`src/rtl/mdu_hilo_iter.sv`:
```
// rtl/mdu_hilo_iter.sv - iterative multiply/divide unit owning HI/LO; MADD/MSUB built only when MDU_MADD_EN is defined
module mdu_hilo_iter #(
   parameter int WIDTH = 32,
   parameter int CNT_W = $clog2(WIDTH) + 1
) (
   input  logic             clk,
   input  logic             reset,
   input  logic             start,
   input  logic [2:0]       op,
   input  logic [WIDTH-1:0] src_a,
   input  logic [WIDTH-1:0] src_b,
   output logic             busy,
   output logic             done,
   output logic             div_by_zero,
   output logic [WIDTH-1:0] hi,
   output logic [WIDTH-1:0] lo
);

   localparam logic [2:0] OP_MULT  = 3'b000;
   localparam logic [2:0] OP_MULTU = 3'b001;
   localparam logic [2:0] OP_DIV   = 3'b010;
   localparam logic [2:0] OP_DIVU  = 3'b011;
   localparam logic [2:0] OP_MTHI  = 3'b100;
   localparam logic [2:0] OP_MTLO  = 3'b101;
   localparam logic [2:0] OP_MADD  = 3'b110;
   localparam logic [2:0] OP_MSUB  = 3'b111;

   typedef enum logic [1:0] {IDLE, MUL, DIV, FIX} stateT;

   stateT              state, stateNext;
   logic [CNT_W-1:0]   cnt;
   // Multiplicand for MUL, divisor for DIV.
   logic [WIDTH-1:0]   mcand;
   // MUL: {partial product, remaining multiplier bits}; DIV: {remainder, dividend/quotient bits}.
   logic [2*WIDTH-1:0] acc;
   logic               divMode;
   logic               negRes;
   logic               negRem;
`ifdef MDU_MADD_EN
   logic               accEn;
   logic               accSub;
`endif

   logic               isSigned, isMulOp, isDivOp, divZero, aNeg, bNeg, lastIter;
   logic [WIDTH-1:0]   magA, magB;
   logic [WIDTH:0]     mulSum, divShift, divDiff;
   logic               divGe;
   logic [2*WIDTH-1:0] mulNext, divNext, prodFix;
   logic [WIDTH-1:0]   quoFix, remFix;

   assign isSigned = (op == OP_MULT) || (op == OP_DIV) || (op == OP_MADD) || (op == OP_MSUB);
`ifdef MDU_MADD_EN
   assign isMulOp  = (op == OP_MULT) || (op == OP_MULTU) || (op == OP_MADD) || (op == OP_MSUB);
`else
   assign isMulOp  = (op == OP_MULT) || (op == OP_MULTU);
`endif
   assign isDivOp  = (op == OP_DIV) || (op == OP_DIVU);
   assign divZero  = (src_b == '0);
   assign aNeg     = isSigned && src_a[WIDTH-1];
   assign bNeg     = isSigned && src_b[WIDTH-1];
   assign magA     = aNeg ? -src_a : src_a;
   assign magB     = bNeg ? -src_b : src_b;
   assign lastIter = (cnt == CNT_W'(WIDTH - 1));
   assign busy     = (state != IDLE);

   // One shift-add / restoring-subtract step plus the final sign correction.
   always_comb begin
      mulSum   = {1'b0, acc[2*WIDTH-1:WIDTH]} + {1'b0, (acc[0] ? mcand : '0)};
      mulNext  = {mulSum, acc[WIDTH-1:1]};
      divShift = {acc[2*WIDTH-1:WIDTH], acc[WIDTH-1]};
      divDiff  = divShift - {1'b0, mcand};
      divGe    = !divDiff[WIDTH];
      divNext  = {(divGe ? divDiff[WIDTH-1:0] : divShift[WIDTH-1:0]), acc[WIDTH-2:0], divGe};
      prodFix  = negRes ? -acc : acc;
      quoFix   = negRes ? -acc[WIDTH-1:0] : acc[WIDTH-1:0];
      remFix   = negRem ? -acc[2*WIDTH-1:WIDTH] : acc[2*WIDTH-1:WIDTH];
   end

   // Next-state decode; requests are only looked at in IDLE.
   always_comb begin
      stateNext = state;
      case (state)
         IDLE: begin
            if (start && isMulOp)
               stateNext = MUL;
            else if (start && isDivOp && !divZero)
               stateNext = DIV;
         end
         MUL:     if (lastIter) stateNext = FIX;
         DIV:     if (lastIter) stateNext = FIX;
         FIX:     stateNext = IDLE;
         default: stateNext = IDLE;
      endcase
   end

   // State, datapath and HI/LO registers; hi/lo change only on the done edge.
   always_ff @(posedge clk or posedge reset) begin
      if (reset) begin
         state       <= IDLE;
         cnt         <= '0;
         mcand       <= '0;
         acc         <= '0;
         divMode     <= 1'b0;
         negRes      <= 1'b0;
         negRem      <= 1'b0;
`ifdef MDU_MADD_EN
         accEn       <= 1'b0;
         accSub      <= 1'b0;
`endif
         done        <= 1'b0;
         div_by_zero <= 1'b0;
         hi          <= '0;
         lo          <= '0;
      end else begin
         state <= stateNext;
         done  <= 1'b0;
         case (state)
            IDLE: begin
               if (start && isMulOp) begin
                  mcand   <= magA;
                  acc     <= {{WIDTH{1'b0}}, magB};
                  cnt     <= '0;
                  divMode <= 1'b0;
                  negRes  <= aNeg ^ bNeg;
                  negRem  <= 1'b0;
`ifdef MDU_MADD_EN
                  accEn   <= (op == OP_MADD) || (op == OP_MSUB);
                  accSub  <= (op == OP_MSUB);
`endif
               end else if (start && isDivOp && !divZero) begin
                  mcand   <= magB;
                  acc     <= {{WIDTH{1'b0}}, magA};
                  cnt     <= '0;
                  divMode <= 1'b1;
                  negRes  <= aNeg ^ bNeg;
                  negRem  <= aNeg;
`ifdef MDU_MADD_EN
                  accEn   <= 1'b0;
                  accSub  <= 1'b0;
`endif
               end else if (start && isDivOp) begin
                  lo          <= '1;
                  hi          <= src_a;
                  done        <= 1'b1;
                  div_by_zero <= 1'b1;
               end else if (start && (op == OP_MTHI)) begin
                  hi          <= src_a;
                  done        <= 1'b1;
                  div_by_zero <= 1'b0;
               end else if (start && (op == OP_MTLO)) begin
                  lo          <= src_a;
                  done        <= 1'b1;
                  div_by_zero <= 1'b0;
               end
            end
            MUL: begin
               acc <= mulNext;
               cnt <= cnt + CNT_W'(1);
            end
            DIV: begin
               acc <= divNext;
               cnt <= cnt + CNT_W'(1);
            end
            FIX: begin
               if (divMode) begin
                  hi <= remFix;
                  lo <= quoFix;
               end
`ifdef MDU_MADD_EN
               // hi/lo cannot change while busy, so they still hold the value seen at accept.
               else if (accEn) begin
                  if (accSub) {hi, lo} <= {hi, lo} - prodFix;
                  else        {hi, lo} <= {hi, lo} + prodFix;
               end
`endif
               else begin
                  {hi, lo} <= prodFix;
               end
               done        <= 1'b1;
               div_by_zero <= 1'b0;
            end
            default: ;
         endcase
      end
   end

endmodule

```
`config.mk`:
```
export PLATFORM = ihp-sg13g2
export DESIGN_NAME = mdu_hilo_iter
export DESIGN_NICKNAME = d
export VERILOG_FILES = /design/src/rtl/mdu_hilo_iter.sv
export SDC_FILE = /design/constraint.sdc
export NUM_CORES = 1
export LEC_CHECK = 0
export ABC_CLOCK_PERIOD_IN_PS = 3900
export BUFFER_PORTS_ARGS = -buffer_cell sg13g2_buf_1
export CORE_MARGIN = 30
export CORE_UTILIZATION = 45
export CTS_CLUSTER_DIAMETER = 120
export DETAILED_ROUTE_END_ITERATION = 16
export GPL_ROUTABILITY_DRIVEN = 0
export PLACE_DENSITY_LB_ADDON = 0.15
export SLEW_MARGIN = 20
export SYNTH_ARGS = -nofsm -noshare
export SYNTH_HDL_FRONTEND = slang
export SYNTH_SLANG_ARGS = --single-unit
```
`constraint.sdc`:
```
create_clock -name clk -period 3.9 [get_ports clk]
set_input_delay 0.78 -clock clk [delete_from_list [all_inputs] [get_ports clk]]
set_output_delay 0.78 -clock clk [all_outputs]
set_load 0.005 [all_outputs]
```
`ihp-sg13g2_excerpts/config.mk`:
```
# Some lines of ihp-sg13g2/config.mk
# The design's config.mk overrides what is set with ?=.
export DONT_USE_CELLS += \
sg13g2_lgcp_1 \
sg13g2_sighold \
sg13g2_slgcp_1 \
sg13g2_dfrbp_2
export MIN_ROUTING_LAYER    ?= Metal2
export MAX_ROUTING_LAYER    ?= Metal5
```
`ihp-sg13g2_excerpts/tech.lef`:
```
# Some lines of ihp-sg13g2/lef/sg13g2_tech.lef
LAYER Metal2
  TYPE ROUTING ;
  DIRECTION VERTICAL ;
  PITCH 0.48 ;
  WIDTH 0.20 ;
END Metal2
LAYER Metal3
  TYPE ROUTING ;
  DIRECTION HORIZONTAL ;
  PITCH 0.42 ;
  WIDTH 0.20 ;
END Metal3
LAYER Metal4
  TYPE ROUTING ;
  DIRECTION VERTICAL ;
  PITCH 0.48 ;
  WIDTH 0.20 ;
END Metal4
LAYER Metal5
  TYPE ROUTING ;
  DIRECTION HORIZONTAL ;
  PITCH 0.42 ;
  WIDTH 0.20 ;
END Metal5
# Some lines of ihp-sg13g2/lef/sg13g2_stdcell.lef
SITE CoreSite
  CLASS CORE ;
  SIZE 0.48 BY 3.78 ;
END CoreSite
```
`ihp-sg13g2_excerpts/setRC.tcl`:
```
# Some lines of ihp-sg13g2/setRC.tcl
# Resistance in kohm and capacitance in pF, per um of wire. Final timing uses extracted values instead.
set_layer_rc -layer Metal2 -resistance 2.53519E-03 -capacitance 1.69121E-04
set_layer_rc -layer Metal3 -resistance 1.54329E-03 -capacitance 1.82832E-04
set_layer_rc -layer Metal4 -resistance 6.31424E-04 -capacitance 1.66454E-04
set_layer_rc -layer Metal5 -resistance 6.84051E-04 -capacitance 8.57431E-05
set_wire_rc -signal -resistance 2.07259E-03 -capacitance 1.73072E-04
set_wire_rc -clock -resistance 2.48603E-03 -capacitance 1.44812E-04
```
`ihp-sg13g2_excerpts/cells.lib`:
```
/* Excerpt of the cell library that the flow read, with its values unchanged. Cells: for some kinds
   of gate, the type with the most total area after synthesis (run 1). Some cells of the worst setup
   path after synthesis (run 1) are included. Delay tables are given for some arcs of that path. The
   other tables are samples, cut to their first index points. Everything else is left out. */
/* ihp-sg13g2/lib/sg13g2_stdcell_typ_1p20V_25C.lib */
library (sg13g2_stdcell_typ_1p20V_25C) {
  delay_model : table_lookup;
  capacitive_load_unit (1,pf);
  leakage_power_unit : "1pW";
  time_unit : "1ns";
  voltage_unit : "1V";
  input_threshold_pct_fall : 50;
  input_threshold_pct_rise : 50;
  nom_temperature : 25;
  nom_voltage : 1.2;
  output_threshold_pct_fall : 50;
  output_threshold_pct_rise : 50;
  slew_lower_threshold_pct_fall : 20;
  slew_lower_threshold_pct_rise : 20;
  slew_upper_threshold_pct_fall : 80;
  slew_upper_threshold_pct_rise : 80;
  operating_conditions (sg13g2_stdcell_typ_1p20V_25C) {
    process : 1;
    temperature : 25;
    voltage : 1.2;
  }
  lu_table_template (TIMING_DELAY_7x7ds1) {
    variable_1 : input_net_transition;
    variable_2 : total_output_net_capacitance;
  }
  power_lut_template (passive_POWER_7x1ds1) {
    variable_1 : input_transition_time;
  }
  cell (sg13g2_buf_4) {
    area : 14.5152;
    pin (X) {
      direction : "output";
      function : "A";
      timing () {
        related_pin : "A";
        timing_sense : positive_unate;
        timing_type : combinational;
        cell_rise (TIMING_DELAY_7x7ds1) {
          index_1 ("0.0186, 0.0966, 0.174, 0.3294, 0.6408, 1.263, 2.5074");
          index_2 ("0.001, 0.0936, 0.156, 0.2592, 0.432, 0.72, 1.2");
          values ( \
            "0.0708627, 0.146472, 0.190494, 0.262318, 0.382614, 0.582578, 0.915767", \
            "0.112562, 0.189354, 0.233147, 0.305124, 0.425221, 0.625319, 0.958699", \
            "0.142069, 0.221334, 0.264958, 0.336668, 0.456993, 0.657009, 0.989728", \
            "0.186016, 0.270647, 0.313167, 0.384914, 0.504516, 0.704125, 1.03711", \
            "0.250398, 0.343617, 0.387176, 0.458528, 0.576566, 0.774763, 1.10751", \
            "0.343592, 0.452729, 0.497676, 0.567669, 0.685707, 0.882699, 1.21466", \
            "0.476174, 0.609273, 0.659483, 0.731131, 0.84833, 1.04444, 1.3752" \
          );
        }
      }
    }
    pin (A) {
      direction : "input";
      capacitance : 0.00370215;
    }
  }
  cell (sg13g2_dfrbpq_1) {
    area : 48.9888;
    cell_leakage_power : 510.516;
    pin (Q) {
      direction : "output";
      function : "IQ";
    }
    pin (CLK) {
      direction : "input";
      capacitance : 0.00276968;
      internal_power () {
        rise_power (passive_POWER_7x1ds1) {
          index_1 ("0.0186, 0.0966");
          values ( \
            "0.0110468, 0.0106605" \
          );
        }
      }
    }
    pin (D) {
      direction : "input";
      capacitance : 0.00141962;
    }
    pin (RESET_B) {
      direction : "input";
      capacitance : 0.00508666;
    }
    ff (IQ,IQN) {
      clear : "RESET_B'";
      clocked_on : "CLK";
      next_state : "D";
    }
  }
  cell (sg13g2_nand3_1) {
    area : 9.072;
    pin (Y) {
      direction : "output";
      function : "!(A*B*C)";
      timing () {
        related_pin : "B";
        timing_sense : negative_unate;
        timing_type : combinational;
        cell_fall (TIMING_DELAY_7x7ds1) {
          index_1 ("0.0186, 0.0966, 0.174, 0.3294, 0.6408, 1.263, 2.5074");
          index_2 ("0.001, 0.0234, 0.039, 0.0648, 0.108, 0.18, 0.3");
          values ( \
            "0.0533148, 0.188643, 0.281644, 0.435409, 0.692412, 1.12095, 1.83511", \
            "0.0793009, 0.223065, 0.316535, 0.470481, 0.727995, 1.15692, 1.87092", \
            "0.0964369, 0.254611, 0.349713, 0.504202, 0.761771, 1.19054, 1.9057", \
            "0.119542, 0.308527, 0.411013, 0.569884, 0.82877, 1.25777, 1.97299", \
            "0.151558, 0.395689, 0.514605, 0.689952, 0.960926, 1.39386, 2.10871", \
            "0.19783, 0.52577, 0.675432, 0.886294, 1.19177, 1.65365, 2.38264", \
            "0.268195, 0.709684, 0.911292, 1.18024, 1.55747, 2.09096, 2.88425" \
          );
        }
      }
    }
    pin (A) {
      direction : "input";
      capacitance : 0.00287977;
    }
    pin (B) {
      direction : "input";
      capacitance : 0.00300949;
    }
    pin (C) {
      direction : "input";
      capacitance : 0.00297917;
    }
  }
  cell (sg13g2_nor4_2) {
    area : 21.7728;
    pin (Y) {
      direction : "output";
      function : "!(A+B+C+D)";
      timing () {
        related_pin : "C";
        timing_sense : negative_unate;
        timing_type : combinational;
        cell_rise (TIMING_DELAY_7x7ds1) {
          index_1 ("0.0186, 0.0966, 0.174, 0.3294, 0.6408, 1.263, 2.5074");
          index_2 ("0.001, 0.0468, 0.078, 0.1296, 0.216, 0.36, 0.6");
          values ( \
            "0.0914896, 0.366506, 0.550948, 0.855455, 1.36546, 2.2153, 3.6316", \
            "0.115165, 0.392629, 0.577629, 0.883228, 1.39341, 2.24354, 3.6603", \
            "0.13108, 0.416917, 0.602156, 0.908036, 1.41844, 2.26848, 3.6865", \
            "0.153907, 0.466131, 0.653109, 0.959166, 1.47017, 2.32141, 3.73868", \
            "0.184139, 0.555214, 0.753106, 1.06475, 1.57717, 2.42881, 3.84633", \
            "0.230443, 0.693614, 0.92144, 1.25852, 1.78741, 2.64101, 4.05772", \
            "0.308915, 0.898428, 1.17894, 1.57503, 2.16212, 3.05847, 4.48963" \
          );
        }
      }
    }
    pin (A) {
      direction : "input";
      capacitance : 0.00575888;
    }
    pin (B) {
      direction : "input";
      capacitance : 0.00571716;
    }
    pin (C) {
      direction : "input";
      capacitance : 0.00567206;
    }
    pin (D) {
      direction : "input";
      capacitance : 0.00553397;
    }
  }
  cell (sg13g2_o21ai_1) {
    area : 9.072;
    cell_leakage_power : 126.64;
    pin (Y) {
      direction : "output";
      function : "!((A1+A2)*B1)";
    }
    pin (A1) {
      direction : "input";
      capacitance : 0.00337155;
    }
    pin (A2) {
      direction : "input";
      capacitance : 0.0033406;
    }
    pin (B1) {
      direction : "input";
      capacitance : 0.00320963;
    }
  }
  cell (sg13g2_xnor2_1) {
    area : 14.5152;
    cell_leakage_power : 194.767;
    pin (Y) {
      direction : "output";
      function : "!(A^B)";
    }
    pin (A) {
      direction : "input";
      capacitance : 0.00562179;
    }
    pin (B) {
      direction : "input";
      capacitance : 0.00508831;
    }
  }
}
```
## Cells and area after synthesis (run 1), for the excerpt's cell types

Instances and area:

| library cell | count | area (µm²) |
|---|---|---|
| dfrbpq_1 | 173 | 8,475.1 |
| xnor2_1 | 190 | 2,757.9 |
| o21ai_1 | 248 | 2,249.9 |
| buf_4 | 30 | 435.5 |
| nand3_1 | 46 | 417.3 |
| nor4_2 | 10 | 217.7 |
| types not in the excerpt (32) | 1,582 | 14,307.3 |
| all cells | 2,279 | 28,860.6 |

## Cell delays on the worst setup path before layout (run 1)

Ideal clock, no wire load.

- Path kind: input to register
- Arrival at the input port: 0.7800 ns

Arcs:

| library cell | arc | edge in and out | input slew (ns) | output load (pF) | cell delay (ns) |
|---|---|---|---|---|---|
| buf_2 | A to X | fall to fall | 0.0000 | 0.0145 | 0.0704 |
| or4_1 | A to X | fall to fall | 0.0348 | 0.0022 | 0.1965 |
| buf_1 | A to X | fall to fall | 0.0397 | 0.0113 | 0.0872 |
| nor4_2 | C to Y | fall to rise | 0.0450 | 0.0123 | 0.1677 |
| nand4_1 | B to Y | rise to fall | 0.1655 | 0.0026 | 0.1272 |
| buf_2 | A to X | fall to fall | 0.0845 | 0.0144 | 0.1100 |
| nor4_2 | C to Y | fall to rise | 0.0369 | 0.0087 | 0.1432 |
| and4_1 | D to X | rise to rise | 0.1354 | 0.0027 | 0.1841 |
| buf_2 | A to X | rise to rise | 0.0383 | 0.0092 | 0.0781 |
| nand3_1 | C to Y | rise to fall | 0.0317 | 0.0114 | 0.1247 |
| nor3_2 | C to Y | fall to rise | 0.1198 | 0.0053 | 0.0943 |
| nor2b_1 | B_N to Y | rise to rise | 0.0850 | 0.0057 | 0.1283 |
| nor2b_2 | B_N to Y | rise to rise | 0.0664 | 0.0123 | 0.1354 |
| nand3_1 | B to Y | rise to fall | 0.0696 | 0.0029 | 0.0820 |
| nand3_1 | C to Y | fall to rise | 0.0565 | 0.0087 | 0.0706 |
| buf_8 | A to X | rise to rise | 0.0613 | 0.0194 | 0.0838 |
| and2_1 | A to X | rise to rise | 0.0252 | 0.0039 | 0.0778 |
| buf_4 | A to X | rise to rise | 0.0325 | 0.0217 | 0.0952 |
| nand2b_1 | B to Y | rise to fall | 0.0393 | 0.0036 | 0.0552 |
| buf_4 | A to X | fall to fall | 0.0376 | 0.0294 | 0.0913 |
| buf_8 | A to X | fall to fall | 0.0376 | 0.0300 | 0.0823 |
| buf_4 | A to X | fall to fall | 0.0274 | 0.0328 | 0.0887 |
| o21ai_1 | A1 to Y | fall to rise | 0.0397 | 0.0014 | 0.0774 |

- Arrival: 3.2315 ns
- Required time: 3.7722 ns
- Path slack: 0.5407 ns

==> flow_summary.toml, run 1 <==
[outcome]
status = "finished with violations"
violations = "fanout limit"

[synth]
syn_inst = 2279
synth.avg_cell_area_um2 = 12.7
yosysWarnings = 1
ys_ff_latch = 173
ys_seq_area_frac = 0.294
ys_types = 38
syn-cell-area_mm2 = 0.0289
synth.net_count = 2349
synth_ff_type = "dfrbpq_1"

[cts]
cts_tree = "built"
cts_buffers = 49
path_clk_slew_ns = 0.03
cts_resized = 0
clock_latency_ns = 0.38
post-cts-setup-buffer-count = 0
cts-htree-levels = 5
clk_path_buf_depth = 3
postCtsHoldBufs = 0
root_buffer = "buf_8"
cts.sinks = 173

[floorplan]
die-area_mm2 = 0.0981
die_y_um = 313
tapCellCount = 0
dieWidth_um = 313
core-area_mm2 = 0.0631
start_util = 0.457
rows = 66
pin_count = 137

[power]
powerDensity_mw_per_mm2 = 416
worst_ir_drop_vdd_v = 0.0130
p_leak_nw = 2130

[grt]
grt_pass1_wl_mm = 124
antenna_found_initial = 0
grt_usage = 0.112
grt_overflow = 0
grt_pass1_vias = 16200
grt_max_degree = 17

[critical_path]
cp_max_fo = 8
path_class = "input pin to flop"
required_ns = 4.14
start_kind = "input pin"
cp-end-kind = "flop"
critPathArrivalTime_ns = 3.81

[timing]
period_needed_ns = 3.57
setup_violations = 0
hold_slack_ns = 0.279
fmax_ghz = 0.280
skew_ns = 0.00771
worst_slew_pin_slew_ns = 0.654
final.period_utilization = 0.915
fin_tns_setup_ns = 0
finalMaxSlewViolations = 0
rsz0062_at_grt = "false"
drv_fanout = 1
hold_viol_final = 0
slew_headroom = 0.739

[detailed_routing]
routed_via_density = 7.04
drt_pass1_iterations = 4
antenna_left = 0
wl_per_cell_um = 35.0
post-route-drc-count = 0
drtIter0Drc = 1364
via_count = 17200
wl_mm = 85.6

[job]
max-cap-violations = 0

[finish]
nets = 2502
drive_gt1_frac = 0.0381
num_antenna_cells = 0
area_growth_pct = 6.81

[place]
dp_hpwl_mm = 70.8
io_buffers = 136

[min_path]
min_path_type = "flop to flop"
final timing paths:
check | startpoint | to | slack, ns | depth (start not counted)
setup / recovery | src_b[0] | hi[13] | 0.33 | 18
hold / removal | hi[17] | hi[17] | 0.28 | 2
setup reg to reg | acc[32] | acc[57] | 0.43 | 17
hold reg to reg | hi[17] | hi[17] | 0.28 | 2
max in group asynchronous | reset | hi[11] | 2.16 | 6
min in group asynchronous | reset | acc[15] | 0.75 | 2
through the flow:
step                 util  setup slack (ns)  instance area [um2]  power [mW]  std cells
floorplan               -             0.541                28900        9.21       2279
global placement    0.464             0.143                29300        10.8       2381
detailed placement  0.464           0.00423                29300        10.9       2381
CTS                 0.489             0.411                30800        12.8       2443
global route        0.489            0.0789                30800        13.7       2443
finish              0.489             0.333                30800        12.8       2443
cells in the final DEF (no fill, tap or decap), drive strengths merged, types with 46 or more instances in the layout:
| master | n |
|---|---|
| a22oi | 76 |
| nand2 | 242 |
| xnor2 | 190 |
| a21o | 49 |
| dfrbpq | 173 |
| nor3 | 55 |
| a221oi | 83 |
| inv | 137 |
| nand3 | 46 |
| o21ai | 248 |
| buf | 446 |
| nor2 | 181 |
| a21oi | 224 |
| nor2b | 54 |
Yosys cell counts (5+ instances only):
| library cell | n | area share |
|---|---|---|
| o21ai_1 | 248 | 0.078 |
| nand2_1 | 240 | 0.060 |
| a21oi_1 | 218 | 0.069 |
| buf_1 | 210 | 0.053 |
| xnor2_1 | 190 | 0.096 |
| nor2_1 | 177 | 0.045 |
| dfrbpq_1 | 173 | 0.29 |
| inv_1 | 123 | 0.023 |
| a221oi_1 | 83 | 0.042 |
| a22oi_1 | 76 | 0.029 |
| nor2b_1 | 52 | 0.016 |
| nor3_1 | 51 | 0.016 |
| buf_2 | 50 | 0.016 |
| a21o_1 | 49 | 0.022 |
| nand3_1 | 46 | 0.014 |
| nand2b_1 | 43 | 0.014 |
| xor2_1 | 40 | 0.020 |
| and2_1 | 34 | 0.011 |
| buf_4 | 30 | 0.015 |
| or2_1 | 20 | 0.0063 |
| nor4_1 | 17 | 0.0064 |
| mux2_1 | 16 | 0.010 |
| nand4_1 | 15 | 0.0057 |
| or4_1 | 13 | 0.0065 |
| nor4_2 | 10 | 0.0075 |
| or3_1 | 10 | 0.0044 |
| and3_1 | 8 | 0.0035 |
| and4_1 | 7 | 0.0035 |
| a21oi_2 | 6 | 0.0030 |
| buf_8 | 5 | 0.0041 |
worst max-delay path, cell delays in order:
cell and delay [ns]:
buf_1 0.10, or4_1 0.29, nor4_2 0.17, nand4_1 0.19
nor4_2 0.21, and4_1 0.23, nand3_1 0.16, nor3_2 0.12
nor2b_1 0.15, nor2b_2 0.15, nand3_1 0.11, nand3_1 0.14
and2_1 0.18, nand2b_1 0.28, buf_4 0.17, buf_1 0.11
buf_1 0.15, o21ai_1 0.12
per-layer routing:
layer / global-route usage / wire (um) / share of wire
Metal5: 0.000944 / 338 / 0.0039
Metal4: 0.00859 / 6920 / 0.081
Metal3: 0.171 / 36500 / 0.43
Metal2: 0.279 / 41900 / 0.49
report_power, final:
part | internal (mW) | switching, mW
Sequential | 3.67 | 0.647
Combinational | 2.56 | 4.08
Clock | 1.23 | 0.648
logic make-up (layout without fill, tap and decap cells):
group	Yosys count	in the layout	synth area share
flops	173	173	0.294
buf+inv	419	583	0.111
xor+xnor	230	230	0.116
simple gates	761	761	0.228
mux	16	16	0.0101
compound gates	680	680	0.241
area by class of cell:
| type | count | area [um2] |
|---|---|---|
| clock buffer | 49 | 1500 |
| clock inverter | 13 | 70.8 |
| fill | 3927 | 32300 |
| inverter | 124 | 679 |
| multi-input combinational | 1687 | 17200 |
| sequential | 173 | 8480 |
| timing repair buffer | 397 | 2920 |
state kept, by name, summed over array words and instances (netlist names):
register and count:
acc 64, hi 32, lo 32, mcand 32, cnt 6, state 2, divMode 1, div_by_zero 1
done 1, negRem 1, negRes 1
Note: power is estimated with default switching activity, not from simulation.
==> run 2: changes to the inputs <==
--- a/config.mk
+++ b/config.mk
@@ -7,6 +7,7 @@
 export LEC_CHECK = 0
 export ABC_CLOCK_PERIOD_IN_PS = 3900
 export BUFFER_PORTS_ARGS = -buffer_cell sg13g2_buf_1
+export CORE_ASPECT_RATIO = 1.75
 export CORE_MARGIN = 30
 export CORE_UTILIZATION = 45
 export CTS_CLUSTER_DIAMETER = 120
==> flow_summary.toml, run 2 (synthesized netlist as in run 1, its figures left out) <==
[job]
max-cap-violations = 0

[cts]
root_buffer = "buf_16"
clk_path_buf_depth = 3
cts_tree = "built"
path_clk_slew_ns = 0.02
cts_buffers = 49
cts.sinks = 173
cts_resized = 0
cts-htree-levels = 5
post-cts-setup-buffer-count = 0
clock_latency_ns = 0.31
postCtsHoldBufs = 0

[grt]
grt_pass1_wl_mm = 122
grt_max_degree = 17
grt_pass1_vias = 16000
grt_usage = 0.109
antenna_found_initial = 0
grt_overflow = 0

[detailed_routing]
antenna_left = 0
metal3WireLength_mm = 33.1
drt_pass1_iterations = 5
wl_metal4_mm = 5.49
wl_mm = 82.3
via_count = 16900
drtIter0Drc = 1289
routed_via_density = 6.91
wl_per_cell_um = 33.6
metal2_length_mm = 43.7
post-route-drc-count = 0

[outcome]
violations = "fanout limit"
status = "finished with violations"

[finish]
drive_gt1_frac = 0.0437
nets = 2510
layout_commonest_cell = "buf_1"
largest_reg_flops = 64
num_antenna_cells = 0
mostFrequentLayoutCells = "buf_1 (380), o21ai_1 (248), nand2_1 (240)"
top_register = "acc"
area_growth_pct = 9.75
instances_no_fill = 2451

[timing]
final.period_utilization = 0.913
rsz0062_at_grt = "false"
hold_viol_final = 0
drv_fanout = 1
skew_ns = 0.0244
fin_tns_setup_ns = 0
worst_slew_pin_slew_ns = 0.550
finalMaxSlewViolations = 0
slew_headroom = 0.781
period_needed_ns = 3.56
setup_violations = 0
fmax_ghz = 0.281

[place]
dp_hpwl_mm = 68.4
io_buffers = 136
dp.cells = 2389

[min_path]
min_path_type = "flop to flop"
min_from = "hi[4]"

[floorplan]
die-area_mm2 = 0.0993
pin_count = 137
rows = 88
dieWidth_um = 251
start_util = 0.454
tapCellCount = 0
die_y_um = 395
core-area_mm2 = 0.0635

[power]
p_sw_frac = 0.401
p_leak_nw = 2130
internal-power_mw = 8.06
pwr-share-comb = 0.488
pwr-share-clk = 0.191
seqPwrFrac = 0.321
powerDensity_mw_per_mm2 = 425
switchingPower_mw = 5.40
worst_ir_drop_vdd_v = 0.0120

[critical_path]
critPathArrivalTime_ns = 3.72
cp_max_fo = 8
r2r-start = "mcand[1]"
crit_path_frequent_cell = "buf_1"
max_stage_delay_ns = 0.26
path_class = "input pin to flop"
start_kind = "input pin"
slowest_stage = "or4_1"
worstPathCellList = "buf_1, or4_1, nor4_2, buf_2, nand4_1, nor4_2, and4_1, nand3_1, nor3_2, nor2b_1, nor2b_2, nand3_1, nand3_1, buf_1, buf_2, buf_1, buf_1, nand2_1, o21ai_1"
cp-end-kind = "flop"
required_ns = 4.06
startpoint = "src_b[1]"
==> run 2: routing by layer <==
| layer | GRT usage | up-vias | part of all wire |
|---|---|---|---|
| Metal4 | 0.00484 | 4 | 0.067 |
| Metal5 | 0 | - | 0.00027 |
| Metal1 | - | 8195 | - |
| Metal3 | 0.154 | 710 | 0.40 |
| Metal2 | 0.292 | 8037 | 0.53 |
==> run 2: final cells by class <==
class / instances / area, um2
Fill cell: 3917 / 31900
Multi-Input combinational cell: 1687 / 17200
Sequential cell: 173 / 8480
Timing Repair Buffer: 405 / 3050
Clock buffer: 49 / 2220
Inverter: 124 / 679
Clock inverter: 13 / 70.8
==> run 2: stage by stage <==
| step | util | setup slack, ns | hold WS (ns) | power [mW] | area, um2 |
|---|---|---|---|---|---|
| 2_1_floorplan | - | 0.541 | 0.262 | 9.21 | 28900 |
| 3_3_place_gp | 0.462 | 0.157 | 0.271 | 10.7 | 29400 |
| 3_5_place_dp | 0.462 | 0.0728 | 0.277 | 10.8 | 29400 |
| 4_1_cts | 0.498 | 0.314 | 0.283 | 13.4 | 31700 |
| 5_1_grt | 0.498 | 0.0489 | 0.293 | 14.3 | 31700 |
| 6_report | 0.498 | 0.339 | 0.281 | 13.5 | 31700 |
==> run 2: path summary, 6_finish.rpt <==
check | to | slack (ns) | cells after the start
min in group asynchronous | negRes | 0.79 | 2
hold / removal | hi[4] | 0.28 | 2
setup / recovery | mcand[6] | 0.34 | 19
setup reg to reg | acc[32] | 0.35 | 19
hold reg to reg | hi[4] | 0.28 | 2
max in group asynchronous | div_by_zero | 2.25 | 5
==> run 2: critical path: cells and delay by family <==
family | cells | cell delay [ns]
compound gates | 1 | 0.05
buf+inv | 6 | 0.97
simple gates | 12 | 1.92
==> run 2: power by group through the flow <==
stage	logic, mW	registers, mW	clock network [mW]
5_1_grt	7.26	4.42	2.65
2_1_floorplan	5.33	3.88	0
3_5_place_dp	6.48	4.33	0
4_1_cts	6.52	4.32	2.57
3_3_place_gp	6.41	4.33	0
6_report	6.58	4.32	2.57
==> run 3: changes to the inputs <==
--- a/config.mk
+++ b/config.mk
@@ -5,7 +5,7 @@
 export SDC_FILE = /design/constraint.sdc
 export NUM_CORES = 1
 export LEC_CHECK = 0
-export ABC_CLOCK_PERIOD_IN_PS = 3900
+export ABC_CLOCK_PERIOD_IN_PS = 3300
 export BUFFER_PORTS_ARGS = -buffer_cell sg13g2_buf_1
 export CORE_ASPECT_RATIO = 1.75
 export CORE_MARGIN = 30
@@ -14,7 +14,7 @@
 export DETAILED_ROUTE_END_ITERATION = 16
 export GPL_ROUTABILITY_DRIVEN = 0
 export PLACE_DENSITY_LB_ADDON = 0.15
-export SLEW_MARGIN = 20
+export SLEW_MARGIN = 25
 export SYNTH_ARGS = -nofsm -noshare
 export SYNTH_HDL_FRONTEND = slang
 export SYNTH_SLANG_ARGS = --single-unit
==> constraint.sdc (replaced) <==
create_clock -name clk -period 3.3 [get_ports clk]
set_input_delay 0.66 -clock clk [delete_from_list [all_inputs] [get_ports clk]]
set_output_delay 0.66 -clock clk [all_outputs]
set_load 0.005 [all_outputs]
==> flow_summary.toml, run 3 (synthesized netlist as in run 1, its figures left out) <==
[outcome]
status = "finished with violations"
violations = "fanout limit"

[floorplan]
start_util = 0.454
core-area_mm2 = 0.0635
pin_count = 137
die_y_um = 395
tapCellCount = 0
die-area_mm2 = 0.0993
dieWidth_um = 251
rows = 88

[timing]
finalMaxSlewViolations = 0
hold_viol_final = 0
slew_headroom = 0.794
rsz0062_at_grt = "true"
skew_ns = 0.0281
fmax_ghz = 0.307
period_needed_ns = 3.26
worst_slew_pin_slew_ns = 0.516
drv_fanout = 1
setup_violations = 0
hold_slack_ns = 0.281
final.period_utilization = 0.987

[detailed_routing]
via_count = 17800
drtIter0Drc = 1403
post-route-drc-count = 0
routed_via_density = 6.81
drt_pass1_iterations = 5
wl_per_cell_um = 32.3
antenna_left = 0
wl_mm = 84.3

[power]
pwr-share-comb = 0.522
p_leak_nw = 2050
p_total_mw = 16.9
seqPwrFrac = 0.299
switchingPower_mw = 6.67
worst_ir_drop_vdd_v = 0.0120
pwr-share-clk = 0.179
p_sw_frac = 0.394
internal-power_mw = 10.3
powerDensity_mw_per_mm2 = 502

[grt]
grt_pass1_wl_mm = 124
grt_overflow = 0
antenna_found_initial = 0
grt_usage = 0.111
grt_pass1_vias = 16500
grt_max_degree = 17

[finish]
fillCellCount = 3783
instances_no_fill = 2610
num_antenna_cells = 0
drive_gt1_frac = 0.0831
top_register = "acc"
area_growth_pct = 16.8
seq_area_mm2 = 0.00848
mostFrequentLayoutCells = "buf_1 (463), o21ai_1 (248), nand2_1 (239)"
nets = 2669
design_area_mm2 = 0.0337
layout_commonest_cell = "buf_1"
largest_reg_flops = 64
multi_input_area_mm2 = 0.0174

[cts]
path_clk_slew_ns = 0.02
cts_tree = "built"
cts-htree-levels = 5
clk_path_buf_depth = 3
clock_latency_ns = 0.31
cts.sinks = 173
root_buffer = "buf_16"
cts_buffers = 49

[place]
dp.cells = 2518
dpl_cell_area_mm2 = 0.0308
dp_hpwl_mm = 69.5
io_buffers = 136

[critical_path]
cp_max_fo = 7
cp-end-kind = "flop"
crit_path_frequent_cell = "nor3_2"
slowest_stage = "a221oi_1"
path_class = "flop to flop"
max_stage_delay_ns = 0.30
required_ns = 3.48
critPathArrivalTime_ns = 3.43
worstPathCellList = "nand2b_1, a221oi_1, buf_2, nand2b_2, a22oi_1, o21ai_1, buf_2, o21ai_1, nand4_1, nand3_1, buf_4, nor3_2, nor3_2, a21oi_2, nor3_2, or3_1, or3_1, buf_1, and2_2, buf_8, buf_8, a221oi_1, mux2_1"
start_kind = "flop"

[job]
max-cap-violations = 0

[min_path]
min_path_type = "flop to flop"
[run 3: cell count changes in the layout (fill, tap and decap cells not counted), moves of 8 or more]
cell,change
buf_8,+22
a21oi_1,-15
buf_1,+83
buf_4,+28
nor3_1,-8
buf_2,+24
nor3_2,+8
a21oi_2,+15
[run 3: per-stage QoR]
step	setup TNS, ns	util	setup WS [ns]
after global routing	-1.19	0.530	-0.0808
final	0	0.530	0.0427
after global placement	-0.355	0.485	-0.0520
after CTS	0	0.522	0.00516
after floorplan	0	-	0.0607
after detailed placement	-4.98	0.485	-0.168
[run 3: cell type report]
class	instances	share of cell area
inverters	124	0.0201
repair buffers	564	0.145
multi-input cells	1687	0.515
clock inverters	13	0.00210
clock buffers	49	0.0660
flip-flops and latches	173	0.252
[run 3: worst max-delay path, delay by kind of cell, from the launching register on]
family                 cells  cell delay (ns)
AO/OA/AOI/OAI              6             1.00
buffers and inverters      6             0.65
flip-flops                 1             0.21
multiplexers               1             0.13
AND/OR/NAND/NOR           10             1.13
[run 3: power by group through the flow]
stage          Sequential (mW)  Combinational, mW  Clock (mW)
6_report                  5.06               8.83        3.03
5_1_grt                   5.17               9.70        3.14
4_1_cts                   5.06               8.42        3.04
3_5_place_dp              5.06               8.25           0
3_3_place_gp              5.05               8.14           0
2_1_floorplan             4.58               6.30           0
[run 3: final timing paths]
check	start	to	slack [ns]	cells past startpoint
hold / removal	hi[19]	hi[19]	0.28	2
setup reg to reg	mcand[1]	acc[0]	0.04	23
hold reg to reg	hi[19]	hi[19]	0.28	2
min in group asynchronous	reset	acc[24]	0.67	2
max in group asynchronous	reset	acc[63]	1.77	5
setup / recovery	mcand[1]	acc[0]	0.04	23
[run 3: what timing repair did]
| item | 4_1_cts | 5_1_grt |
|---|---|---|
| setup buffers | 3 | 27 |
| gates cloned | 0 | 0 |
| pin swaps | 9 | 43 |
| gates resized for setup | 10 | 46 |
| hold buffers | 0 | 0 |
| endpoints found under the setup margin | 23 | 48 |
[run 3: metal layers]
layer	routed length (um)	GRT usage	part of all wire
Metal5	31	0	0.00037
Metal3	34200	0.158	0.41
Metal4	6530	0.00606	0.077
Metal2	43600	0.295	0.52
